==> src/rtl/gpio_in_conditioner_if.sv <==
// Bus bundle between the switch conditioner and the core side.
// The interrupt signals exist only when GPIO_IN_IRQ_EN is defined.
interface gpio_in_conditioner_if #(
    parameter int WIDTH = 9
);
    logic [WIDTH-1:0] gpio_raw;
    logic [WIDTH-1:0] gpio_o;
    logic [WIDTH-1:0] rise_o;
    logic [WIDTH-1:0] fall_o;
    logic [WIDTH-1:0] clr_i;
    logic             changed_o;
`ifdef GPIO_IN_IRQ_EN
    logic [WIDTH-1:0] irq_mask_i;
    logic             irq_o;

    modport master (
        output gpio_raw, clr_i, irq_mask_i,
        input  gpio_o, rise_o, fall_o, changed_o, irq_o
    );
    modport slave (
        input  gpio_raw, clr_i, irq_mask_i,
        output gpio_o, rise_o, fall_o, changed_o, irq_o
    );
`else
    modport master (
        output gpio_raw, clr_i,
        input  gpio_o, rise_o, fall_o, changed_o
    );
    modport slave (
        input  gpio_raw, clr_i,
        output gpio_o, rise_o, fall_o, changed_o
    );
`endif
endinterface

==> src/rtl/gpio_in_conditioner.sv <==
// Switch conditioner: 2-flop synchroniser, per-bit debounce, sticky rise/fall flags (W1C).
// Define GPIO_IN_IRQ_EN to add the masked interrupt output.
module gpio_in_conditioner #(
    parameter int WIDTH           = 9,
    parameter int DEBOUNCE_CYCLES = 50000
) (
    input  logic                 clk,
    input  logic                 rst,
    gpio_in_conditioner_if.slave bus
);
    localparam int               CNT_W    = $clog2(DEBOUNCE_CYCLES + 1);
    localparam logic [CNT_W-1:0] CNT_LAST = CNT_W'(DEBOUNCE_CYCLES - 1);

    logic [WIDTH-1:0] sync1;
    logic [WIDTH-1:0] sync2;
    logic [WIDTH-1:0] level;
    logic [WIDTH-1:0] level_nxt;
    logic [CNT_W-1:0] cnt     [WIDTH];
    logic [CNT_W-1:0] cnt_nxt [WIDTH];
    logic [WIDTH-1:0] rise_q;
    logic [WIDTH-1:0] fall_q;
    logic [WIDTH-1:0] rise_nxt;
    logic [WIDTH-1:0] fall_nxt;
    logic [WIDTH-1:0] rise_set;
    logic [WIDTH-1:0] fall_set;
    logic             changed_q;

    always_ff @(posedge clk or negedge rst) begin
        if (!rst) begin
            sync1 <= '0;
            sync2 <= '0;
        end else begin
            sync1 <= bus.gpio_raw;
            sync2 <= sync1;
        end
    end

    // Counter only runs while the synchronised input disagrees with the accepted level.
    always_comb begin
        level_nxt = level;
        cnt_nxt   = '{default: '0};
        for (int i = 0; i < WIDTH; i++) begin
            if (sync2[i] != level[i]) begin
                if (cnt[i] == CNT_LAST) begin
                    level_nxt[i] = sync2[i];
                end else begin
                    cnt_nxt[i] = cnt[i] + CNT_W'(1);
                end
            end
        end
    end

    // A set on the same edge as a clear wins so no event is lost.
    always_comb begin
        rise_set = level_nxt & ~level;
        fall_set = ~level_nxt & level;
        rise_nxt = (rise_q & ~bus.clr_i) | rise_set;
        fall_nxt = (fall_q & ~bus.clr_i) | fall_set;
    end

    always_ff @(posedge clk or negedge rst) begin
        if (!rst) begin
            level     <= '0;
            cnt       <= '{default: '0};
            rise_q    <= '0;
            fall_q    <= '0;
            changed_q <= 1'b0;
        end else begin
            level     <= level_nxt;
            cnt       <= cnt_nxt;
            rise_q    <= rise_nxt;
            fall_q    <= fall_nxt;
            changed_q <= |(rise_q | fall_q);
        end
    end

    assign bus.gpio_o    = level;
    assign bus.rise_o    = rise_q;
    assign bus.fall_o    = fall_q;
    assign bus.changed_o = changed_q;

`ifdef GPIO_IN_IRQ_EN
    logic irq_q;

    always_ff @(posedge clk or negedge rst) begin
        if (!rst) begin
            irq_q <= 1'b0;
        end else begin
            irq_q <= |((rise_q | fall_q) & bus.irq_mask_i);
        end
    end

    assign bus.irq_o = irq_q;
`endif
endmodule

==> src/flat_wrapper.sv <==
// flat-port wrapper written by rule: the top's interface ports become plain ports
module gpio_in_conditioner_flat 
#(
    parameter int WIDTH           = 9,
    parameter int DEBOUNCE_CYCLES = 50000
)
  (clk, rst, bus_gpio_raw, bus_clr_i, bus_gpio_o, bus_rise_o, bus_fall_o, bus_changed_o);
  gpio_in_conditioner_if #(.WIDTH(WIDTH)) bus_i ();
  input  logic clk;
  input  logic rst;
  input wire logic [$bits(bus_i.gpio_raw)-1:0] bus_gpio_raw;
  input wire logic [$bits(bus_i.clr_i)-1:0] bus_clr_i;
  output wire logic [$bits(bus_i.gpio_o)-1:0] bus_gpio_o;
  output wire logic [$bits(bus_i.rise_o)-1:0] bus_rise_o;
  output wire logic [$bits(bus_i.fall_o)-1:0] bus_fall_o;
  output wire logic [$bits(bus_i.changed_o)-1:0] bus_changed_o;
  assign bus_i.gpio_raw = bus_gpio_raw;
  assign bus_i.clr_i = bus_clr_i;
  assign bus_gpio_o = bus_i.gpio_o;
  assign bus_rise_o = bus_i.rise_o;
  assign bus_fall_o = bus_i.fall_o;
  assign bus_changed_o = bus_i.changed_o;
  gpio_in_conditioner #(.WIDTH(WIDTH), .DEBOUNCE_CYCLES(DEBOUNCE_CYCLES)) u_core (.clk(clk), .rst(rst), .bus(bus_i));
endmodule
==> config.mk <==
export PLATFORM = asap7
export DESIGN_NAME = gpio_in_conditioner_flat
export DESIGN_NICKNAME = d
export VERILOG_FILES = /design/src/rtl/gpio_in_conditioner_if.sv /design/src/rtl/gpio_in_conditioner.sv /design/src/flat_wrapper.sv
export SDC_FILE = /design/constraint.sdc
export NUM_CORES = 1
export LEC_CHECK = 0
export BUFFER_PORTS_ARGS = -buffer_cell BUFx3_ASAP7_75t_R
export CAP_MARGIN = 25
export CORE_ASPECT_RATIO = 2
export CORE_UTILIZATION = 49
export CORNER = BC
export CTS_BUF_LIST = BUFx2_ASAP7_75t_R BUFx4_ASAP7_75t_R BUFx8_ASAP7_75t_R
export DETAILED_ROUTE_END_ITERATION = 7
export PLACE_DENSITY = 0.68
export SYNTH_ARGS = -nofsm -noshare
export SYNTH_HDL_FRONTEND = slang
export SYNTH_SLANG_ARGS = --single-unit
==> constraint.sdc <==
# times in ps, capacitances in fF
create_clock -name clk -period 265 [get_ports clk]
set_input_delay 79.5 -clock clk [delete_from_list [all_inputs] [get_ports clk]]
set_output_delay 79.5 -clock clk [all_outputs]
set_load 1 [all_outputs]
==> reports/results.env, run 1 <==
CTS_MAX_PATH_BUFFERS=2
GP_CONGESTION=0.556
DRIVE_ABOVE_1_SHARE_PCT=18.3
FLOORPLAN.DIE.HEIGHT_UM=25.5
CHIPWIDTH_UM=13.8
CLK_TRANSITION_REPORTED_PATHS_PS=15
DRV.MAX_CAP_VIOLATION_COUNT=0
PORT_BUFFERS=47
DRT_ITER0_DRCS=197
FIN_SETUP_TNS_PS=0
FRACTION_OF_SYNTHESIZED_CELL_AREA_TAKEN_BY_THE_TOP_AREA_CELL_TYPE_PCT=53.2
FIRST_PASS_GRT_WIRE_LENGTH_UM=3920
START_UTIL_PCT=49.8
IR_WORST_VDD_mV=4.72
DIEAREA_UM2=351
SLEW_HEADROOM_PCT=67.0
CLOCK_TREE.ROOT_CELL='BUFx8'
HOLDCRITPATHCLASS='primary input to flop'
CRIT_PATH_END_KIND='flop'
FIRST_GLOBAL_VIAS=8185
CTS_HTREE_LEVELS=4
SYNTHDISTINCTLIBCELLS=30
DRT-VIAS-PER-INSTANCE=6.83
TIMING.CRITICAL_PATH.ARRIVAL_PS=251
P_LEAK_nW=67.0
SYNTH_COMMON_CELLS='DFFASRHQNx1, INVx1, AND3x1, NAND2x1, OR3x1'
CLOCK-SINKS=190
POSTCTSHOLDBUFS=0
MOST_AREA_CONSUMING_CELLS_AFTER_SYNTHESIS='DFFASRHQNx1, AND3x1, OAI21x1'
POWER_DENSITY_nW_PER_UM2=10000
PERIOD_SHARE_PCT=81.6
SYN_TO_FINAL_GROWTH_PCT=15.0
ROUTEDWLPERCELL_UM=1.85
YS_SEQ_ELEMENTS=190
FLOORPLAN.ROWS=86
PEAK_FANOUT_ALONG_THE_CRITICAL_PATH=7
CTS_REPAIR_RESIZE_COUNT=0
YS_WARN_COUNT=1
RUN_STATUS='finished clean'
PATH_CLASS='flop to flop'
NETS=1115
INSERTION_DELAY_PS=51
GROUTE.USAGE.OVERALL_PCT=8.50
FINAL_COUNT_OF_HOLD_TIMING_VIOLATIONS=0
POST-ROUTE-DRC-COUNT=0
SYNTHDOMINANTAREACELLTYPE='DFFASRHQNx1'
SYNTH.MOST_COMMON_CELL='DFFASRHQNx1'
INSERTEDDIODECOUNT=0
MAPPEDNETLISTAREA_UM2=136
M3_LENGTH_UM=1340
IO-PIN-COUNT=48
DETAIL-ROUTE-ANTENNA-NETS=0
MAXIMUM_NUMBER_OF_PINS_ON_ONE_NET_BEFORE_GLOBAL_ROUTE_REPAIR=50
SYNTHESIS.INSTANCES=865
CRITICAL_PATH.STARTPOINT_TYPE='flop'
GRT_SETUP_UNREPAIRED='no'
DETAIL_ROUTE.WIRELENGTH.M2_UM=829
CLOCK-SKEW-FINAL_PS=4.02
FIRSTDRTPASSITERS=3
POSTROUTEWIRELENGTH_UM=2370
CTS_TREE='built'
YS_SEQ_AREA_SHARE_PCT=53.2
CTS_SETUP_BUFFERS=0
FINALSETUPVIOLCOUNT=0
FINAL-MAX-SLEW-VIOLATION-COUNT=0
CTS-BUFFERS-INSERTED=17
SYNTHARSTFLOPSHARE_PCT=100
CORE_UM2=272
GRT.OVERFLOW.TOTAL=0
SYNTH-MAIN-FF-CELL='DFFASRHQNx1'
ROUTED-VIA-COUNT=8731
WL_M4_UM=167
HOLD-WORST-SLACK_PS=25.7
FMAXACHIEVABLE_GHz=4.63
MIN_PERIOD_PS=216
AVG_CELL_AREA_SYN_UM2=0.157
WORST-SLEW-PIN-TRANSITION_PS=106
CP.REQUIRED_PS=300
DP_HPWL_UM=1740
state kept, by name (all words and copies together), names as in the netlist:
signal / cells
u_core.cnt: 144
u_core.bus.changed_o: 1
u_core.sync1: 9
u_core.bus.rise_o: 9
u_core.bus.fall_o: 9
u_core.bus.gpio_o: 9
u_core.sync2: 9
worst max-delay path, cell delays in order (launching register included):
cell and delay [ps]:
DFFASRHQNx1 57, OR5x1 53, OR5x1 48, OR4x2 35, OAI21x1 6
power by group:
group / switching, mW / internal [mW] / total (mW)
logic: 0.0753 / 0.0405 / 0.116
clock network: 0.382 / 0.391 / 0.773
registers: 0.0228 / 0.649 / 0.672
total: 0.480 / 1.08 / 1.56
final timing paths:
| check | to | slack, ps | cells past startpoint | startpoint |
|---|---|---|---|---|
| setup / recovery | u_core.bus.rise_o[1] | 49 | 4 | u_core.cnt[112] |
| hold / removal | u_core.sync1[0] | 26 | 1 | bus_gpio_raw[0] |
| setup reg to reg | u_core.bus.rise_o[1] | 49 | 4 | u_core.cnt[112] |
| hold reg to reg | u_core.sync2[2] | 29 | 1 | u_core.sync1[2] |
| max in group asynchronous | u_core.bus.gpio_o[5] | 138 | 2 | rst |
| min in group asynchronous | u_core.cnt[45] | 41 | 1 | rst |
cell type report:
cell class | instances | area [µm²]
Fill cell | 1433 | 116
Tie cell | 190 | 8.31
Tap cell | 172 | 5.02
Clock buffer | 22 | 3.85
Timing Repair Buffer | 51 | 4.65
Clock inverter | 9 | 0.700
Multi-Input combinational cell | 551 | 57.2
Inverter | 94 | 4.11
Sequential cell | 190 | 72.0
layer usage:
layer | global-route usage (%) | part of all wire [%] | up-vias
M3 | 19.1 | 56 | 316
M5 | 2.10 | 1.5 | 0
M1 | - | - | 3300
M4 | 2.63 | 7.0 | 35
M6 | 0 | 0 | 0
M2 | 17.5 | 35 | 5080
M7 | 0 | 0 | -
cells by family (layout without fill, tap and decap cells):
group / Yosys count / after routing / synth area share (%)
AND/OR/NAND/NOR: 408 / 408 / 28.4
AO/OA/AOI/OAI: 107 / 107 / 9.54
flip-flops: 190 / 190 / 53.2
buffers and inverters: 123 / 176 / 4.62
other: 1 / 190 / 0.0323
XOR/XNOR: 36 / 36 / 4.26
per-stage QoR:
stage	setup slack, ps	total power, mW	cells	instance area [µm²]	utilization, %
floorplan	62.0	0.763	1054	144	-
global placement	55.8	0.803	1248	151	55.6
detailed placement	54.6	0.803	1248	151	55.6
CTS	50.1	1.57	1279	156	57.3
global route	46.8	1.61	1279	156	57.3
finish	48.8	1.56	1279	156	57.3
cells in the final DEF (no fill, tap or decap), types with 3 or more instances in the layout:
cell and count:
DFFASRHQNx1 190, TIEHIx1 190, INVx1 94, AND3x1 91, NAND2x1 65, OR3x1 63
OAI21x1 58, OR4x1 52, BUFx3 47, AND4x1 36, OR2x2 33, AND2x2 26
XOR2x2 24, BUFx8 22, OR5x1 17, XNOR2x2 12, OA211x2 11, OAI22x1 10
NOR3x1 9, OA21x2 8, AOI21x1 8, NOR2x1 6, AND5x1 5, AO22x1 5
AO21x1 4, OR4x2 3, INVx2 3, BUFx6f 3
Note: power is estimated with default switching activity, not from simulation.
==> run 2, diff against run 1 <==
--- a/config.mk
+++ b/config.mk
@@ -12,7 +12,7 @@
 export CORNER = BC
 export CTS_BUF_LIST = BUFx2_ASAP7_75t_R BUFx4_ASAP7_75t_R BUFx8_ASAP7_75t_R
 export DETAILED_ROUTE_END_ITERATION = 7
-export PLACE_DENSITY = 0.68
+export PLACE_DENSITY = 0.71
 export SYNTH_ARGS = -nofsm -noshare
 export SYNTH_HDL_FRONTEND = slang
 export SYNTH_SLANG_ARGS = --single-unit
==> constraint.sdc (replaced) <==
# times in ps, capacitances in fF
create_clock -name clk -period 190 [get_ports clk]
set_input_delay 57 -clock clk [delete_from_list [all_inputs] [get_ports clk]]
set_output_delay 57 -clock clk [all_outputs]
set_load 1 [all_outputs]
==> run 2 against run 1 <==
Count of clock-buffer cells in the layout is 1 lower. Sequential power is 37% higher. Highest routed layer unchanged. Worst hold slack worse by 21 ps. Design area is 6.8% higher. First-iteration DRC count is 12% lower. Cell count is 9.6% higher. Clock power is 29% higher. Via count is 5.5% higher. Largest power group unchanged. Critical path type unchanged. Register-to-register slack worse by 47 ps. Clock skew is 1.5 ps higher. Die area stayed put.
==> reports/results.env, run 2 (synthesis gave the netlist of run 1 again) <==
RUN_STATUS='finished clean'
CP.REQUIRED_PS=225  # -75 ps
DIEAREA_UM2=351  # unchanged
CLOCK-SKEW-FINAL_PS=5.55  # +1.53 ps
CLK_TRANSITION_REPORTED_PATHS_PS=14  # about the same
PEAK_FANOUT_ALONG_THE_CRITICAL_PATH=6  # -1
GP_CONGESTION=0.548  # -1.5%
FILL_CELLS=1473  # +2.8%
SETUP_SLACK_PS=1.92  # -46.9 ps
TIMING.CRITICAL_PATH.ARRIVAL_PS=223  # -28 ps
P_SW_mW=0.675  # +40%
SYN_TO_FINAL_GROWTH_PCT=22.8
CTS_HTREE_LEVELS=4  # unchanged
CTS-BUFFERS-INSERTED=17  # unchanged
SLEW_HEADROOM_PCT=69.4  # +2.4 points
POSTROUTEWIRELENGTH_UM=2510  # +6.0%
MAX_FLOP_REGISTER='u_core.cnt'
IR_WORST_VDD_mV=6.25  # +32%
GRT_SETUP_UNREPAIRED='yes'
GRT.OVERFLOW.TOTAL=0  # unchanged
CORE_UM2=272  # unchanged
PATH_CLASS='flop to flop'
NETS=1237  # +11%
CRIT_PATH_END_KIND='flop'
GROUTE.USAGE.OVERALL_PCT=9.05  # +0.56 points
FINAL_COUNT_OF_HOLD_TIMING_VIOLATIONS=0  # unchanged
LARGEST_REG_FLOPS=144  # unchanged
POWER_DENSITY_nW_PER_UM2=12900  # +28%
DP_HPWL_UM=1890  # +8.6%
CLOCK_TREE.ROOT_CELL='BUFx8'
PORT_BUFFERS=47  # unchanged
MIN_PERIOD_PS=188  # -28.1 ps
CHIPWIDTH_UM=13.8  # unchanged
FINAL-MAX-SLEW-VIOLATION-COUNT=0  # unchanged
DETAIL-ROUTE-ANTENNA-NETS=0  # unchanged
DRV.MAX_CAP_VIOLATION_COUNT=0  # unchanged
SWSHARE_PCT=31.5  # +0.77 points
HOLD-WORST-SLACK_PS=4.99  # -20.7 ps
LAYOUT.CORE_UTILIZATION_PCT=61.2  # +3.9 points
FLOORPLAN.ROWS=86  # unchanged
COMB_POWER_SHARE_PCT=10.0  # +2.6 points
P_LEAK_nW=83.6  # +25%
START_UTIL_PCT=49.8  # unchanged
DRT_ITER0_DRCS=173  # -12%
CRITICAL_PATH.STARTPOINT_TYPE='flop'
DRIVE_ABOVE_1_SHARE_PCT=27.4  # +9.1 points
FIRSTDRTPASSITERS=4  # +1
FIRST_GLOBAL_VIAS=9004  # +10%
MAXIMUM_NUMBER_OF_PINS_ON_ONE_NET_BEFORE_GLOBAL_ROUTE_REPAIR=37  # -26%
CLOCK-SINKS=190  # unchanged
MULTI_INPUT_COMB_AREA_UM2=57.3  # +0.13%
POWER.INTERNAL_mW=1.46  # +36%
SEQUENTIALPOWERSHARE_PCT=43.0  # about the same
CLKPWRFRAC_PCT=46.9  # -2.6 points
ROUTEDWLPERCELL_UM=1.79  # -3.3%
LAYOUT.AREA.SEQ_UM2=72.0  # unchanged
FMAXACHIEVABLE_GHz=5.32  # +15%
ROUTED-VIA-COUNT=9209  # +5.5%
INSERTION_DELAY_PS=52  # about the same
WORST-SLEW-PIN-TRANSITION_PS=98.1  # -7.66 ps
DRT-VIAS-PER-INSTANCE=6.57  # -3.8%
FIRST_PASS_GRT_WIRE_LENGTH_UM=4180  # +6.6%
PRE_CTS_SLACK_PS=0.121  # -54.5 ps
IO-PIN-COUNT=48  # unchanged
HOLDCRITPATHCLASS='primary input to flop'
CTS_TREE='built'
PERIOD_SHARE_PCT=99.0  # +17 points
MOST-COMMON-LAYOUT-CELLS='DFFASRHQNx1, TIEHIx1, BUFx3, AND3x1, INVx1'
FLOORPLAN.DIE.HEIGHT_UM=25.5  # unchanged
CTS_MAX_PATH_BUFFERS=2  # unchanged
POST-ROUTE-DRC-COUNT=0  # unchanged
FINALSETUPVIOLCOUNT=0  # unchanged
INSERTEDDIODECOUNT=0  # unchanged
-- run 2: changes by cell type in the layout (fill, tap and decap cells not counted), moves of 3 or more --
cell    delta
BUFx2      +9
BUFx3    +113
BUFx6f     +3
BUFx8      -4
INVx1      -6
INVx2      +7
OR3x1      -3
OR3x2      +3
-- run 2: what timing repair did --
item                                   CTS  global route
pin swaps                                2             4
setup buffers                            5            16
resized for setup                        2             8
hold buffers                             0             6
setup endpoints to repair                7            23
endpoints found under the hold margin    0             6
-- run 2: worst paths after layout --
path / end / start / slack [ps] / depth (start not counted)
setup / recovery: u_core.cnt[105] / u_core.cnt[100] / 2 / 4
hold / removal: u_core.sync1[2] / bus_gpio_raw[2] / 5 / 1
setup reg to reg: u_core.cnt[105] / u_core.cnt[100] / 2 / 4
hold reg to reg: u_core.sync2[4] / u_core.sync1[4] / 29 / 1
max in group asynchronous: u_core.cnt[48] / rst / 103 / 2
min in group asynchronous: u_core.cnt[96] / rst / 16 / 1
-- run 2: worst max-delay path, cell delays in order, from the launching register on --
cell and delay [ps]:
DFFASRHQNx1 43, OR5x1 46, OR4x2 44, XNOR2x2 24, AND3x1 18
-- run 2: metal layers --
layer  up-vias  GRT usage, %  share of wire, %  routed length [µm]
M7           -             0                 0                   0
M6           0             0                 0                   0
M5           0          2.47               1.8                  46
M4          29          2.05               5.9                 148
M3         345          21.6                59                1480
M2        5290          17.5                33                 835
M1        3545             -                 -                   -
-- run 2: through the flow --
stage	cell area (µm²)	setup TNS (ps)	total power, mW	std cells
final	166	0	2.14	1402
after global routing	166	-4.48	2.21	1402
after CTS	164	0	2.15	1380
after detailed placement	160	0	1.15	1343
after global placement	160	0	1.15	1343
after floorplan	144	-18.8	1.06	1054
-- run 2: area by class of cell --
| class | instances | share of cell area (%) |
|---|---|---|
| timing repair buffer | 173 | 9.26 |
| multi-input combinational | 551 | 34.4 |
| tie | 190 | 4.99 |
| sequential | 190 | 43.3 |
| clock inverter | 11 | 0.491 |
| tap | 172 | 3.01 |
| clock buffer | 21 | 2.02 |
| inverter | 94 | 2.52 |
-- run 2: power groups by stage --
stage / clock (mW) / combinational, mW / sequential (mW)
after global routing: 1.06 / 0.227 / 0.921
after global placement: 0 / 0.206 / 0.944
final: 1.00 / 0.214 / 0.921
after CTS: 1.02 / 0.209 / 0.921
after floorplan: 0 / 0.108 / 0.956
after detailed placement: 0 / 0.207 / 0.944
==> run 3, diff against run 2 <==
--- a/config.mk
+++ b/config.mk
@@ -5,7 +5,7 @@
 export SDC_FILE = /design/constraint.sdc
 export NUM_CORES = 1
 export LEC_CHECK = 0
-export BUFFER_PORTS_ARGS = -buffer_cell BUFx3_ASAP7_75t_R
+export BUFFER_PORTS_ARGS = -buffer_cell BUFx2_ASAP7_75t_R
 export CAP_MARGIN = 25
 export CORE_ASPECT_RATIO = 2
 export CORE_UTILIZATION = 49
==> run 3 against run 2 <==
Die area stayed put. Clock skew fell by 1.5 ps. Core utilization fell by 0.47 points. Critical path depth unchanged. Design area down 0.76%. Highest routed layer unchanged. Wire length shrank 2.1%. Count of clock-buffer cells in the layout rose by 2. Worst hold slack better by 0.40 ps. Power increased by 1.7%. Global-route usage fell by 0.31 points. Via count rose by 0.11%. First-iteration DRC count up 1.2%.
==> reports/results.env, run 3 (synthesis gave the netlist of run 1 again) <==
POWER_DENSITY_nW_PER_UM2=13200  # +2.4%
FIN_TOTAL_PWR_mW=2.17  # +1.7%
CTS_TREE='built'
CLOCK-SKEW-FINAL_PS=4.03  # -1.52 ps
HOLD-WORST-SLACK_PS=5.39  # +0.400 ps
RUN_STATUS='finished clean'
IO-PIN-COUNT=48  # unchanged
CRIT_PATH_FREQUENT_CELL='OR3x1'
DRV.MAX_CAP_VIOLATION_COUNT=0  # unchanged
DRT_ITER0_DRCS=175  # +1.2%
CRITICAL_PATH.STARTPOINT_TYPE='flop'
PERIOD_SHARE_PCT=98.6  # -0.42 points
PEAK_FANOUT_ALONG_THE_CRITICAL_PATH=9  # +3
HOLDPATHSTAGES=1  # unchanged
CRITICAL_PATH_CELL_COUNT=4  # unchanged
PLACE_AREA_UM2=159  # -0.44%
SYN_TO_FINAL_GROWTH_PCT=21.9
FINAL_CELLS=1393  # -0.64%
WORST_R2R_PATH_DEPTH=4  # unchanged
CTS_MAX_PATH_BUFFERS=2  # unchanged
CLK_TRANSITION_REPORTED_PATHS_PS=14  # about the same
CAPTURING_POINT_OF_THE_WORST_REG2REG_PATH='u_core.bus.fall_o[3]'
FF_TO_FF_START='u_core.cnt[83]'
WL_M4_UM=152  # +2.7%
DRT-VIAS-PER-INSTANCE=6.62  # +0.76%
CRIT_PATH_START='u_core.cnt[83]'
FIRST_GLOBAL_VIAS=8692  # -3.5%
POSTCTSHOLDBUFS=0  # unchanged
CTS_HTREE_LEVELS=4  # unchanged
ROUTEDWLPERCELL_UM=1.76  # -1.5%
TIMING.CRITICAL_PATH.CELLS='OR4x1, OR3x1, OR3x1, OAI22x1'
DPL.CELL_COUNT=1344  # +0.074%
GRT.OVERFLOW.TOTAL=0  # unchanged
FINALSETUPVIOLCOUNT=0  # unchanged
WORST-SLEW-PIN-TRANSITION_PS=115  # +16.8 ps
FINAL_CELL_AREA_UM2=165  # -0.76%
IR_WORST_VDD_mV=6.31  # +0.88%
CLOCK_TREE.ROOT_CELL='BUFx8'
CTS-BUFFERS-INSERTED=17  # unchanged
DRIVE_ABOVE_1_SHARE_PCT=26.5  # -0.86 points
MAX_FLOP_REGISTER='u_core.cnt'
PATH_CLASS='flop to flop'
FIRST_PASS_GRT_WIRE_LENGTH_UM=4030  # -3.7%
WORST-R2R-SETUP-SLACK_PS=3  # about the same
PORT_BUFFERS=47  # unchanged
DIEAREA_UM2=351  # unchanged
CHIPWIDTH_UM=13.8  # unchanged
FINAL-MAX-SLEW-VIOLATION-COUNT=0  # unchanged
HOLDCRITPATHCLASS='primary input to flop'
DETAIL_ROUTE.WIRELENGTH.M2_UM=808  # -3.2%
START_UTIL_PCT=49.8  # unchanged
POSTROUTEWIRELENGTH_UM=2460  # -2.1%
FINAL_COUNT_OF_HOLD_TIMING_VIOLATIONS=0  # unchanged
INSERTEDDIODECOUNT=0  # unchanged
GP_CONGESTION=0.549  # +0.26%
TIMING.CRITICAL_PATH.SLOWEST_CELL_DELAY_PS=45  # about the same
MIN_PERIOD_PS=187  # -0.803 ps
GROUTE.USAGE.OVERALL_PCT=8.74  # -0.31 points
POST-ROUTE-DRC-COUNT=0  # unchanged
FIN_SETUP_TNS_PS=0  # unchanged
CP_TOP_FAMILY='simple AND/OR/NAND/NOR gates'
DETAIL-ROUTE-ANTENNA-NETS=0  # unchanged
ROUTED.TOP_LAYER='M5'
CORE_UM2=272  # unchanged
CLOCK-SINKS=190  # unchanged
FIRSTDRTPASSITERS=3  # -1
CRITPATHCAPTURE='u_core.bus.fall_o[3]'
CP.REQUIRED_PS=223  # -2 ps
CRITICAL_PATH_BUF_INV_COUNT=0  # unchanged
FMAXACHIEVABLE_GHz=5.34  # +0.43%
TIMING.CRITICAL_PATH.ARRIVAL_PS=221  # -3 ps
CRITICAL_PATH.SLOWEST_CELL='DFFASRHQNx1'
MAXIMUM_NUMBER_OF_PINS_ON_ONE_NET_BEFORE_GLOBAL_ROUTE_REPAIR=40  # +8.1%
MOST-COMMON-LAYOUT-CELLS='DFFASRHQNx1, TIEHIx1, BUFx3, AND3x1, INVx1'
M3_LENGTH_UM=1440  # -2.5%
FLOORPLAN.DIE.HEIGHT_UM=25.5  # unchanged
FILL_CELLS=1471  # -0.14%
LARGEST_REG_FLOPS=144  # unchanged
ROUTED-VIA-COUNT=9219  # +0.11%
INSERTION_DELAY_PS=51  # about the same
P_LEAK_nW=81.7  # -2.3%
DP_HPWL_UM=1870  # -1.1%
FLOORPLAN.ROWS=86  # unchanged
CRIT_PATH_END_KIND='flop'
NETS=1228  # -0.73%
GRT_SETUP_UNREPAIRED='yes'
SLEW_HEADROOM_PCT=64.1  # -5.2 points
-- run 3: report_power, final --
| group | switching, mW | internal, mW |
|---|---|---|
| registers | 0.0166 | 0.905 |
| clock network | 0.529 | 0.519 |
| logic | 0.127 | 0.0775 |
-- run 3: worst min path at each step --
stage | to | slack (ps) | start
after floorplan | u_core.sync2[0] | 31 | u_core.sync1[0]
after global placement | u_core.sync2[3] | 31 | u_core.sync1[3]
after detailed placement | u_core.sync2[8] | 32 | u_core.sync1[8]
after CTS | u_core.sync1[8] | 2 | bus_gpio_raw[8]
after global routing | u_core.sync1[3] | 1 | bus_gpio_raw[3]
final | u_core.sync1[8] | 5 | bus_gpio_raw[8]
-- run 3: routing by layer --
metal	track usage (%)	up-vias
M1	-	3527
M2	16.7	5254
M3	20.9	407
M4	1.97	31
M5	2.60	0
M6	0	0
M7	0	-
-- run 3: per-stage QoR --
step | utilization [%] | setup WS, ps
3_3_place_gp | 58.5 | 5.02
5_1_grt | 60.7 | -1.68
3_5_place_dp | 58.5 | 4.86
6_report | 60.7 | 2.72
4_1_cts | 60.1 | 0.0402
2_1_floorplan | - | -6.64
-- run 3: repair_timing --
item,4_1_cts,5_1_grt
setup buffers,0,17
gates cloned,0,0
gates resized for setup,2,6
endpoints found under the setup margin,2,20
-- run 3: layout make-up --
type | count | area, µm² | area share, %
multi-input cells | 551 | 57.2 | 34.7
tie cells | 190 | 8.31 | 5.03
well taps | 172 | 5.02 | 3.04
repair buffers | 164 | 14.0 | 8.45
clock inverters | 9 | 0.714 | 0.433
flip-flops and latches | 190 | 72.0 | 43.6
inverters | 94 | 4.17 | 2.53
clock buffers | 23 | 3.72 | 2.25
